[config.mk]
export PLATFORM = ihp-sg13g2
export DESIGN_NAME = uart_rx_param
export DESIGN_NICKNAME = d
export VERILOG_FILES = /design/src/rtl/uart_rx_param.sv
export SDC_FILE = /design/constraint.sdc
export NUM_CORES = 1
export LEC_CHECK = 0
export ABC_CLOCK_PERIOD_IN_PS = 1300
export BUFFER_PORTS_ARGS = -buffer_cell sg13g2_buf_2
export CELL_PAD_IN_SITES_DETAIL_PLACEMENT = 0
export CELL_PAD_IN_SITES_GLOBAL_PLACEMENT = 2
export CORE_MARGIN = 18
export CORE_UTILIZATION = 41
export CTS_BUF_LIST = sg13g2_buf_4 sg13g2_buf_8
export CTS_CLUSTER_DIAMETER = 80
export DETAILED_ROUTE_END_ITERATION = 8
export PLACE_DENSITY = 0.92
export SLEW_MARGIN = 15
export SYNTH_ARGS = -nofsm -noshare
export SYNTH_HDL_FRONTEND = slang
export SYNTH_SLANG_ARGS = --single-unit
export TNS_END_PERCENT = 100
[constraint.sdc]
create_clock -name clk -period 1.3 [get_ports clk]
set_clock_uncertainty 0.05 [all_clocks]
set_input_delay 0.13 -clock clk [delete_from_list [all_inputs] [get_ports clk]]
set_output_delay 0.13 -clock clk [all_outputs]
set_load 0.01 [all_outputs]
[src/rtl/uart_rx_param.sv]
// Oversampling UART receiver with programmable data width, parity and stop bits.
// Delivers each word as a one-cycle valid pulse with parity and framing flags.
module uart_rx_param #(
  parameter int CLKS_PER_BIT = 16,
  parameter int DATA_BITS    = 8,
  parameter int PARITY       = 0,
  parameter int STOP_BITS    = 1,
  parameter int SYNC_STAGES  = 2
) (
  input  logic                 clk,
  input  logic                 rst,
  input  logic                 rx,
  output logic [DATA_BITS-1:0] data,
  output logic                 valid,
  output logic                 parity_err,
  output logic                 frame_err,
  output logic                 busy
);

  localparam int H  = CLKS_PER_BIT / 2;
  localparam int N  = DATA_BITS + ((PARITY != 0) ? 1 : 0) + STOP_BITS;
  localparam int CW = $clog2(CLKS_PER_BIT);
  localparam int IW = $clog2(N + 1);

  localparam logic [2:0] S_IDLE  = 3'd0;
  localparam logic [2:0] S_START = 3'd1;
  localparam logic [2:0] S_DATA  = 3'd2;
  localparam logic [2:0] S_PAR   = 3'd3;
  localparam logic [2:0] S_STOP  = 3'd4;
  localparam logic [2:0] S_BREAK = 3'd5;

  logic [SYNC_STAGES-1:0] sync;
  logic                   rxs;
  logic [2:0]             state, state_nxt;
  logic [CW-1:0]          cnt;
  logic [IW-1:0]          bit_idx;
  logic [DATA_BITS-1:0]   shreg;
  logic                   par_acc;
  logic                   ferr;
  logic                   tick;
  logic                   last_data;
  logic                   last_stop;
  logic                   done;

  assign rxs       = sync[SYNC_STAGES-1];
  assign tick      = (cnt == '0);
  assign last_data = (bit_idx == IW'(DATA_BITS - 1));
  assign last_stop = (bit_idx == IW'(STOP_BITS - 1));
  assign done      = (state == S_STOP) && tick && last_stop;

  always_comb begin
    state_nxt = state;
    case (state)
      S_IDLE:  if (!rxs) state_nxt = S_START;
      S_START: if (tick) state_nxt = rxs ? S_IDLE : S_DATA;
      S_DATA:  if (tick && last_data) state_nxt = (PARITY != 0) ? S_PAR : S_STOP;
      S_PAR:   if (tick) state_nxt = S_STOP;
      // a low stop sample parks the FSM until the line returns high
      S_STOP:  if (done) state_nxt = (ferr || !rxs) ? S_BREAK : S_IDLE;
      S_BREAK: if (rxs) state_nxt = S_IDLE;
      default: state_nxt = S_IDLE;
    endcase
  end

  always_ff @(posedge clk or posedge rst) begin
    if (rst) begin
      sync       <= '1;
      state      <= S_IDLE;
      busy       <= 1'b0;
      cnt        <= '0;
      bit_idx    <= '0;
      shreg      <= '0;
      par_acc    <= 1'b0;
      ferr       <= 1'b0;
      data       <= '0;
      valid      <= 1'b0;
      parity_err <= 1'b0;
      frame_err  <= 1'b0;
    end else begin
      sync  <= {sync[SYNC_STAGES-2:0], rx};
      state <= state_nxt;
      busy  <= (state_nxt != S_IDLE);

      // IDLE preloads the half-bit delay so the start sample lands mid-bit
      if (state == S_IDLE)
        cnt <= CW'(H - 1);
      else if (tick)
        cnt <= CW'(CLKS_PER_BIT - 1);
      else
        cnt <= cnt - 1'b1;

      if (state_nxt != state)
        bit_idx <= '0;
      else if (tick && (state == S_DATA || state == S_STOP))
        bit_idx <= bit_idx + 1'b1;

      if (state == S_DATA && tick)
        shreg <= {rxs, shreg[DATA_BITS-1:1]};

      if (state == S_IDLE)
        par_acc <= 1'b0;
      else if (tick && (state == S_DATA || state == S_PAR))
        par_acc <= par_acc ^ rxs;

      if (state == S_IDLE)
        ferr <= 1'b0;
      else if (state == S_STOP && tick && !rxs)
        ferr <= 1'b1;

      valid <= done;
      if (done) begin
        data       <= shreg;
        parity_err <= (PARITY == 1) ? ~par_acc : (PARITY == 2) ? par_acc : 1'b0;
        frame_err  <= ferr | ~rxs;
      end else begin
        parity_err <= 1'b0;
        frame_err  <= 1'b0;
      end
    end
  end

endmodule

# Word level (Yosys, flattened, before mapping)
# Index checks and enable logic that the tools add are counted.
# totals
reg_bits	33
in_bits	3
out_inout_bits	12
elab_cells	52
# op_classes
addsub	2
n_eq_ne	7
muxes	16
bitwise_logic	2
n_reduce_logical	15
# ops
op	count
3-bit two-way mux	7
3-bit one-hot mux with 6 select lines	1
4-bit two-way mux	4
4-bit logical NOT	2
3-bit by 2-bit == test with 1-bit output (second input constant)	2
3-bit == test (second input constant)	2
1-bit logical AND	6
4-bit by 1-bit adder with 4-bit output (second input constant)	1
4-bit by 3-bit == test with 1-bit output (second input constant)	1
2-bit nonzero test	2
4-bit by 1-bit subtractor with 4-bit output (second input constant)	1
3-bit by 1-bit == test with 1-bit output (second input constant)	1
3-bit logical NOT	1
1-bit two-way mux	3
3-bit inequality test	1
3-bit nonzero test	1
1-bit logical OR	2
2-bit two-way mux	1
1-bit logical NOT	1
1-bit inverter	1
1-bit OR	1

# Depth between registers and ports, before layout
# Gate-level depths: netlist (run 1).
# depth
ltp_word	7
mapped_depth	6
ltp_nobuf	5

# Worst setup path before layout (run 1)
# No wires, ideal clock.
# synth_path
path_kind	register to register
startpoint	register cnt[0]
endpoint	register busy
setup_ns	0.124
arrival_time_ns	0.898
required_time_ns	1.126
setup_slack_ns	0.228
path_stages_with_launch	6
path_buffers	0
synth_period_minus_slack_ns	1.072
path_cell_list	dfrbpq_1 nor4_2 mux2_1 and2_1 o21ai_1 or4_1
# synth_between
elab_chain_cells	6
word_cells_on_any_way	10
classes_between	5 x mux; 5 x reduce/logical
# synth_lines
element	line	rtl
start: declaration	35	logic [CW-1:0] cnt;
start signal: assignment	86	cnt <= CW'(H - 1);
start signal: assignment	88	cnt <= CW'(CLKS_PER_BIT - 1);
start signal: assignment	90	cnt <= cnt - 1'b1;
4-bit logical NOT *	46	assign tick = (cnt == '0);
1-bit logical AND (2 in a row)	49	assign done = (state == S_STOP) && tick && last_stop;
3-bit two-way mux	59	S_STOP: if (done) state_nxt = (ferr || !rxs) ? S_BREAK : S_IDLE;
3-bit one-hot mux with 6 select lines *	53	case (state)
named net state_nxt[0]	34	logic [2:0] state, state_nxt;
3-bit nonzero test *	82	busy <= (state_nxt != S_IDLE);
end signal: assignment	82	
end: declaration	17	output logic busy
# The timed path passes the listed nets; every way through them passes the cells marked *.
# A chain may end at the register's enable or synchronous reset.

# Worst setup path in the final report (run 1)
# layout_path
startpoint	register cnt[0]
endpoint	register data[6]
# layout_between
elab_chain_cells	3
# layout_lines
element	line	rtl
4-bit logical NOT	46	
1-bit logical AND (2 in a row)	49	
end signal: assignment	112	data <= shreg;
end: declaration	13	output logic [DATA_BITS-1:0] data,
# Every way passes these cells.

==> impl_metrics.json, run 1 <==
{
  "outcome": "completed",
  "relSlewSlack_pct": 90.05,
  "ys_seq_elements": 33,
  "r2r_start": "cnt[0]",
  "clock_latency_ns": 0.22,
  "fin_ws_ns": 0.07645,
  "yosys_warnings": 1,
  "io-pin-count": 15,
  "start_kind": "flop",
  "fin_crit_ns": 1.224,
  "cts_buffers": 9,
  "regToRegSetupSlack_ns": 0.08,
  "syn-num-nets": 134,
  "r2r_end": "data[6]",
  "startpoint": "cnt[0]",
  "wl_metal3_um": 1693,
  "drt-wirelength-per-cell_um": 22.88,
  "layout_common_cells": "dfrbpq_1, mux2_1, inv_1, buf_2, nor2_1",
  "cp.arrival_ns": 1.28,
  "post_cts_resized": 0,
  "grt_pass1_wl_um": 6336,
  "drv_slew": 0,
  "grt_max_degree": 9,
  "yosysTopAreaCell": "dfrbpq_1",
  "diodes": 0,
  "overflow": 0,
  "cts_tree": "built",
  "drive_above_1_share_pct": 18.29,
  "criticalPathCategory": "flop to flop",
  "worstMarginPinSlew_ns": 0.2494,
  "htreeDepth": 3,
  "dp_hpwl_um": 2834,
  "die_h_um": 117.0,
  "first_global_vias": 1100,
  "rows": 21,
  "clock-sinks": 33,
  "netlist_area_um2": 2689,
  "die_w_um": 117.0,
  "clockBufferDepth": 2,
  "drv_cap": 0,
  "wirelength_um": 3753,
  "dp_slack_ns": 0.08108,
  "nets": 162,
  "drtIter0Drc": 76,
  "fin_tns_setup_ns": 0,
  "route.metal4.wl_um": 88,
  "vias": 1006,
  "cts_root_buf": "buf_4",
  "timing.fmax_mhz": 817.3,
  "cts_setup_buffers": 0,
  "final_common_cell": "dfrbpq_1",
  "wl_metal2_um": 1965,
  "path_max_fanout": 8,
  "area_growth_pct": 12.42,
  "reg2reg_depth": 5,
  "rsz0062_at_grt": "no",
  "viasPerCell": 6.134,
  "finalSetupViolations": 0,
  "gp_congestion": 0.4705,
  "clkTransAtPathRegs_ns": 0.04,
  "grt_use_total_pct": 4.278,
  "hold_ws_ns": 0.1307,
  "fillers": 363,
  "die-area_um2": 13690,
  "peakVddDrop_uv": 4207,
  "antenna_found_initial": 0,
  "core_um2": 6401,
  "fanout_violations": 0,
  "synth_cells": 131,
  "required_ns": 1.36,
  "hold_viol": 0,
  "synth_seq_area_share_pct": 60.12,
  "power.density_nw_per_um2": 826.1,
  "taps": 0,
  "avgSynthCellArea_um2": 20.53,
  "period_share_pct": 94.12,
  "finalPower_mw": 2.497,
  "yosys.cell_types.count": 31,
  "synth_top_area_share_pct": 60.12,
  "drc": 0,
  "min_path_type": "input pin to asynchronous set/reset pin",
  "cp-end-kind": "flop",
  "cts_hold_buffers": 1,
  "start_util_pct": 42.01,
  "antenna_left": 0,
  "synthTopCellsByArea": "dfrbpq_1, mux2_1, nor2_1",
  "drt_first_pass_iters": 4,
  "p_leak_nw": 226.6,
  "numPortBuffers": 13
}
## how the worst max path moves through the flow
stage / cells after the start / slack, ns / endpoint
detailed placement: 5 / 0.08 / data[7]
floorplan: 5 / 0.23 / busy
finish: 5 / 0.08 / data[6]
CTS: 5 / 0.07 / data[7]
global route: 5 / 0.007 / data[0]
global placement: 5 / 0.14 / data[0]
## logic make-up (layout without fill, tap and decap cells)
kind of cell,after synthesis,count (layout),share of synthesized area [%]
simple gates,46,46,16.13
flops,33,33,60.12
mux,17,17,11.47
buf+inv,15,48,3.914
compound gates,14,14,5.395
xor+xnor,5,5,2.699
other cells,1,1,0.2699
## metrics by stage
step                std cells  util, %  instance area, um^2
floorplan                 131        -                 2689
global placement          147    44.33                 2838
detailed placement        147    44.33                 2838
CTS                       164    47.22                 3023
global route              164    47.22                 3023
finish                    164    47.22                 3023
## cells in the mapped netlist
cell / n
o21ai_1: 5
nor2_1: 12
nand3_1: 4
nor2b_1: 1
or3_1: 1
a21o_1: 1
xnor2_1: 2
nor3_1: 3
buf_2: 3
a22oi_1: 2
and2_1: 5
a221oi_1: 2
nand2b_1: 1
a21oi_1: 4
nor4_2: 1
nor4_1: 2
nand2_1: 7
buf_4: 1
and2_2: 1
or4_1: 2
tielo: 1
and3_1: 1
or2_1: 2
dfrbpq_1: 33
xor2_1: 3
inv_1: 9
mux2_1: 17
nor3_2: 1
nand3b_1: 1
buf_1: 2
and3_2: 1
## final cells by class
cell class | instances | area [um^2] | area share [%]
Clock buffer | 9 | 130.6 | 4.322
Clock inverter | 7 | 38.10 | 1.261
Inverter | 9 | 48.99 | 1.621
Multi-Input combinational cell | 82 | 959.8 | 31.75
Sequential cell | 33 | 1617 | 53.48
Tie cell | 1 | 7.258 | 0.2401
Timing Repair Buffer | 23 | 221.4 | 7.323
## layer usage
layer	part of all wire, %	GRT usage (%)
Metal3	45	6.813
Metal2	52	10.71
Metal5	0.16	0
Metal4	2.3	0.1047
## worst max-delay path: stages (launching register included)
cell	delay, ns
dfrbpq_1	0.23
nor4_2	0.27
and2_2	0.20
nand2_1	0.07
buf_2	0.14
mux2_1	0.15
## registers in the layout, indices dropped and copies added (netlist names)
| signal | count |
|---|---|
| valid | 1 |
| data | 8 |
| state | 3 |
| ferr | 1 |
| cnt | 4 |
| busy | 1 |
| shreg | 8 |
| bit_idx | 4 |
| frame_err | 1 |
| sync | 2 |
## where the power goes
group,internal [mW],switching (mW),total (mW)
Sequential,1.55,0.0927,1.65
Clock,0.269,0.241,0.510
Combinational,0.157,0.185,0.342
No activity file was read; power rests on OpenSTA's default activity.
==> run 2: changes to the inputs <==
--- a/config.mk
+++ b/config.mk
@@ -6,7 +6,7 @@
 export NUM_CORES = 1
 export LEC_CHECK = 0
 export ABC_CLOCK_PERIOD_IN_PS = 1300
-export BUFFER_PORTS_ARGS = -buffer_cell sg13g2_buf_2
+export BUFFER_PORTS_ARGS = -buffer_cell sg13g2_buf_4
 export CELL_PAD_IN_SITES_DETAIL_PLACEMENT = 0
 export CELL_PAD_IN_SITES_GLOBAL_PLACEMENT = 2
 export CORE_MARGIN = 18
==> run 2 against run 1 <==
  * Sequential share of layout area down 1.1 points
  * Non-clock buffer count up 1
  * Maximum frequency about the same
  * Setup slack better by 0.0010 ns
  * Via count down 3.0%
  * Power up 0.30%
  * Routed wire length down 1.6%
  * Worst hold slack better by 0.015 ns
  * Highest routed layer is now Metal4
==> impl_metrics.json, run 2 (same netlist as run 1, synthesis figures left out) <==
{
  "outcome": "completed",
  "fin_ws_ns": 0.07747,
  "drtIter0Drc": 76,
  "worst-path-buf-inv": 1,
  "wirelength_um": 3693,
  "viasPerCell": 5.915,
  "antenna_found_initial": 0,
  "die_h_um": 117.0,
  "reg_top3": "data (8), shreg (8)",
  "crit_path_max_incr_delay_ns": 0.27,
  "p_leak_nw": 224.1,
  "final_cell_area_um2": 3086,
  "route.metal4.wl_um": 86,
  "cp.arrival_ns": 1.27,
  "crit_family": "simple AND/OR/NAND/NOR gates",
  "regArea_um2": 1617,
  "wl_metal2_um": 1938,
  "cts_buffers": 9,
  "clock-sinks": 33,
  "post_cts_resized": 0,
  "cts_setup_buffers": 0,
  "final_common_cell": "dfrbpq_1",
  "min_path_type": "flop to flop",
  "timing.fmax_mhz": 818.0,
  "period_share_pct": 94.04,
  "drc": 0,
  "drv_cap": 0,
  "required_ns": 1.34,
  "vias": 976,
  "drive_above_1_share_pct": 18.18,
  "start_kind": "flop",
  "io-pin-count": 15,
  "htreeDepth": 3,
  "cp_slowest_cell": "nor4_2",
  "fanout_violations": 0,
  "rsz0062_at_grt": "no",
  "diodes": 0,
  "fin_tns_setup_ns": 0,
  "clock_latency_ns": 0.21,
  "peakVddDrop_uv": 6001,
  "place_inst": 148,
  "relSlewSlack_pct": 90.02,
  "multi_input_area_um2": 959.8,
  "gp_congestion": 0.4696,
  "drt-wirelength-per-cell_um": 22.38,
  "layout_common_cells": "dfrbpq_1, buf_4, mux2_1, inv_1, nor2_1",
  "rows": 21,
  "clockBufferDepth": 2,
  "die-area_um2": 13690,
  "area_growth_pct": 14.78,
  "final_core_util_pct": 48.21,
  "worstMarginPinSlew_ns": 0.2502,
  "wl_metal3_um": 1668,
  "overflow": 0,
  "antenna_left": 0,
  "first_global_vias": 1060,
  "finalNonFillerCells": 165,
  "taps": 0,
  "dp_slack_ns": 0.07733,
  "hold_viol": 0,
  "criticalPathCategory": "flop to flop",
  "grt_use_total_pct": 4.330,
  "cts_tree": "built",
  "dp_hpwl_um": 2935,
  "drv_slew": 0,
  "numPortBuffers": 13,
  "nets": 163,
  "cts_root_buf": "buf_4",
  "core_um2": 6401,
  "crit_chain": "nor4_2, and2_2, nand2_1, buf_2, mux2_1",
  "finalPower_mw": 2.504,
  "finalSetupViolations": 0,
  "power.density_nw_per_um2": 811.5,
  "clkTransAtPathRegs_ns": 0.04,
  "place_area_um2": 2901,
  "fillers": 366,
  "path_max_fanout": 8,
  "drt_first_pass_iters": 4,
  "start_util_pct": 42.01,
  "grt_max_degree": 9,
  "hold_ws_ns": 0.1452,
  "cp-end-kind": "flop",
  "grt_pass1_wl_um": 6444,
  "die_w_um": 117.0,
  "fin_crit_ns": 1.223
}
-- run 2: path summary, 6_finish.rpt --
| path | startpoint | cells after the start | slack (ns) | end |
|---|---|---|---|---|
| max in group asynchronous | rst | 4 | 0.66 | state[2] |
| setup reg to reg | cnt[1] | 5 | 0.08 | data[5] |
| setup / recovery | cnt[1] | 5 | 0.08 | data[5] |
| min in group asynchronous | rst | 2 | 0.18 | shreg[1] |
| hold / removal | sync[0] | 0 | 0.15 | sync[1] |
| hold reg to reg | sync[0] | 0 | 0.15 | sync[1] |
-- run 2: repair_timing --
action | in CTS | in global routing
hold endpoints to repair | 1 | 0
endpoints found under the setup margin | 0 | 9
hold buffers | 1 | 0
-- run 2: layout make-up --
type,count,share of cell area (%)
Inverter,9,1.587
Sequential cell,33,52.38
Clock inverter,7,1.235
Multi-Input combinational cell,82,31.10
Tie cell,1,0.2352
Clock buffer,9,4.233
Timing Repair Buffer,24,9.230
-- run 2: power by group --
part | internal, mW | total [mW] | switching [mW]
sequential | 1.55 | 1.65 | 0.0934
clock | 0.269 | 0.506 | 0.236
combinational | 0.162 | 0.353 | 0.191
-- run 2: routing by layer --
metal / vias to the layer above / track usage [%] / share of wire, %
Metal5: - / 0 / 0
Metal4: 0 / 0 / 2.3
Metal3: 16 / 6.736 / 45
Metal2: 421 / 11.17 / 52
Metal1: 539 / - / -
==> run 3: changes to the inputs <==
--- a/config.mk
+++ b/config.mk
@@ -15,6 +15,7 @@
 export CTS_CLUSTER_DIAMETER = 80
 export DETAILED_ROUTE_END_ITERATION = 8
 export PLACE_DENSITY = 0.92
+export REMOVE_ABC_BUFFERS = 1
 export SLEW_MARGIN = 15
 export SYNTH_ARGS = -nofsm -noshare
 export SYNTH_HDL_FRONTEND = slang
==> run 3 against run 2 <==
  * Maximum frequency is 1.2% higher
  * Routed wire length is 5.3% higher
  * Critical path depth is 1 higher
  * Combinational power is 5% higher
  * Setup slack better by 0.014 ns
  * Highest routed layer unchanged
  * Sequential share of layout area is 0.18 points lower
  * Global-route usage is 0.19 points higher
  * First-iteration DRC count is 7.9% lower
==> impl_metrics.json, run 3 (same netlist as run 1, synthesis figures left out) <==
{
  "area_growth_pct": 15.18,
  "dp_hpwl_um": 2973,
  "vias": 979,
  "htreeDepth": 3,
  "clkTransAtPathRegs_ns": 0.04,
  "place_area_um2": 2890,
  "regToRegSetupSlack_ns": 0.09,
  "start_util_pct": 42.01,
  "io-pin-count": 15,
  "viasPerCell": 5.862,
  "die-area_um2": 13690,
  "drt_first_pass_iters": 4,
  "gp_congestion": 0.4638,
  "period_share_pct": 92.96,
  "hold_ws_ns": 0.1512,
  "wl_metal3_um": 1544,
  "cts_root_buf": "buf_4",
  "p_leak_nw": 223.0,
  "cts_buffers": 9,
  "clock-sinks": 33,
  "final_core_util_pct": 48.38,
  "fillers": 366,
  "diodes": 0,
  "core_um2": 6401,
  "overflow": 0,
  "clock_latency_ns": 0.23,
  "final_common_cell": "dfrbpq_1",
  "rsz0062_at_grt": "no",
  "post_cts_resized": 0,
  "antenna_left": 0,
  "antenna_found_initial": 0,
  "path_max_fanout": 6,
  "cp-end-kind": "flop",
  "route.metal4.wl_um": 90,
  "p_seq_share_pct": 65.1,
  "wl_metal2_um": 2254,
  "layout_common_cells": "dfrbpq_1, buf_4, mux2_1, inv_1, nor2_1",
  "start_kind": "flop",
  "first_global_vias": 1014,
  "fin_crit_ns": 1.208,
  "reg_top3": "data (8), shreg (8)",
  "p_int_mw": 1.989,
  "clockBufferDepth": 2,
  "peakVddDrop_uv": 8601,
  "worstMarginPinSlew_ns": 0.2300,
  "drv_cap": 0,
  "grt_pass1_wl_um": 6465,
  "timing.fmax_mhz": 827.5,
  "relSlewSlack_pct": 90.83,
  "min_path_type": "flop to flop",
  "drv_slew": 0,
  "switchingPower_mw": 0.5395,
  "numPortBuffers": 13,
  "required_ns": 1.36,
  "cts_tree": "built",
  "taps": 0,
  "cp.arrival_ns": 1.27,
  "grt_max_degree": 9,
  "finalSetupViolations": 0,
  "swShare_pct": 21.33,
  "nets": 165,
  "outcome": "completed",
  "drtIter0Drc": 70,
  "hold_viol": 0,
  "die_w_um": 117.0,
  "power.density_nw_per_um2": 816.5,
  "p_comb_share_pct": 14.6,
  "rows": 21,
  "fanout_violations": 0,
  "drt-wirelength-per-cell_um": 23.29,
  "final_cell_area_um2": 3097,
  "die_h_um": 117.0,
  "finalPower_mw": 2.529,
  "grt_use_total_pct": 4.517,
  "drc": 0,
  "clkPwrFrac_pct": 20.3,
  "drive_above_1_share_pct": 16.77,
  "criticalPathCategory": "flop to flop",
  "wirelength_um": 3889,
  "fin_tns_setup_ns": 0
}
run 3: cell types whose count changed in the layout (fill, tap and decap cells not counted):
cell   change
buf_1      +4
buf_2      -2
run 3: metrics by stage:
| stage | setup slack [ns] | cells |
|---|---|---|
| floorplan | 0.1329 | 125 |
| global placement | 0.1189 | 147 |
| detailed placement | 0.07031 | 147 |
| CTS | 0.05140 | 164 |
| global route | 0.009568 | 167 |
| finish | 0.09155 | 167 |
run 3: timing repair:
item,CTS,global route
endpoints found under the setup margin,0,7
hold buffers,1,0
hold endpoints to repair,1,0
setup buffers,0,3
run 3: metal layers:
layer | track usage [%] | part of all wire (%)
Metal5 | 0 | 0
Metal2 | 12.67 | 58
Metal3 | 6.269 | 40
Metal4 | 0 | 2.3
run 3: power groups by stage:
stage	Sequential, mW	Clock (mW)	Combinational (mW)
after global routing	1.66	0.579	0.418
after detailed placement	1.66	0	0.361
after CTS	1.64	0.530	0.365
after global placement	1.65	0	0.348
final	1.65	0.515	0.369
after floorplan	1.65	0	0.245
run 3: worst paths after layout:
kind | start | endpoint | cells after the start
max in group asynchronous | rst | cnt[1] | 4
setup reg to reg | cnt[0] | busy | 6
min in group asynchronous | rst | shreg[5] | 2
hold reg to reg | sync[0] | sync[1] | 0
hold / removal | sync[0] | sync[1] | 0
setup / recovery | cnt[0] | busy | 6
run 3: area by class of cell:
| type | instances | area (um^2) | area share [%] |
|---|---|---|---|
| clock buffer | 9 | 130.6 | 4.218 |
| sequential | 33 | 1617 | 52.20 |
| clock inverter | 7 | 38.10 | 1.230 |
| inverter | 9 | 48.99 | 1.582 |
| multi-input combinational | 82 | 959.8 | 30.99 |
| tie | 1 | 7.258 | 0.2343 |
| timing repair buffer | 26 | 295.7 | 9.549 |
run 3: critical path, cell delays in order, from the launching register on:
cell,delay (ns)
dfrbpq_1,0.23
nor4_2,0.23
buf_1,0.13
mux2_1,0.11
and2_1,0.09
o21ai_1,0.07
or4_1,0.18
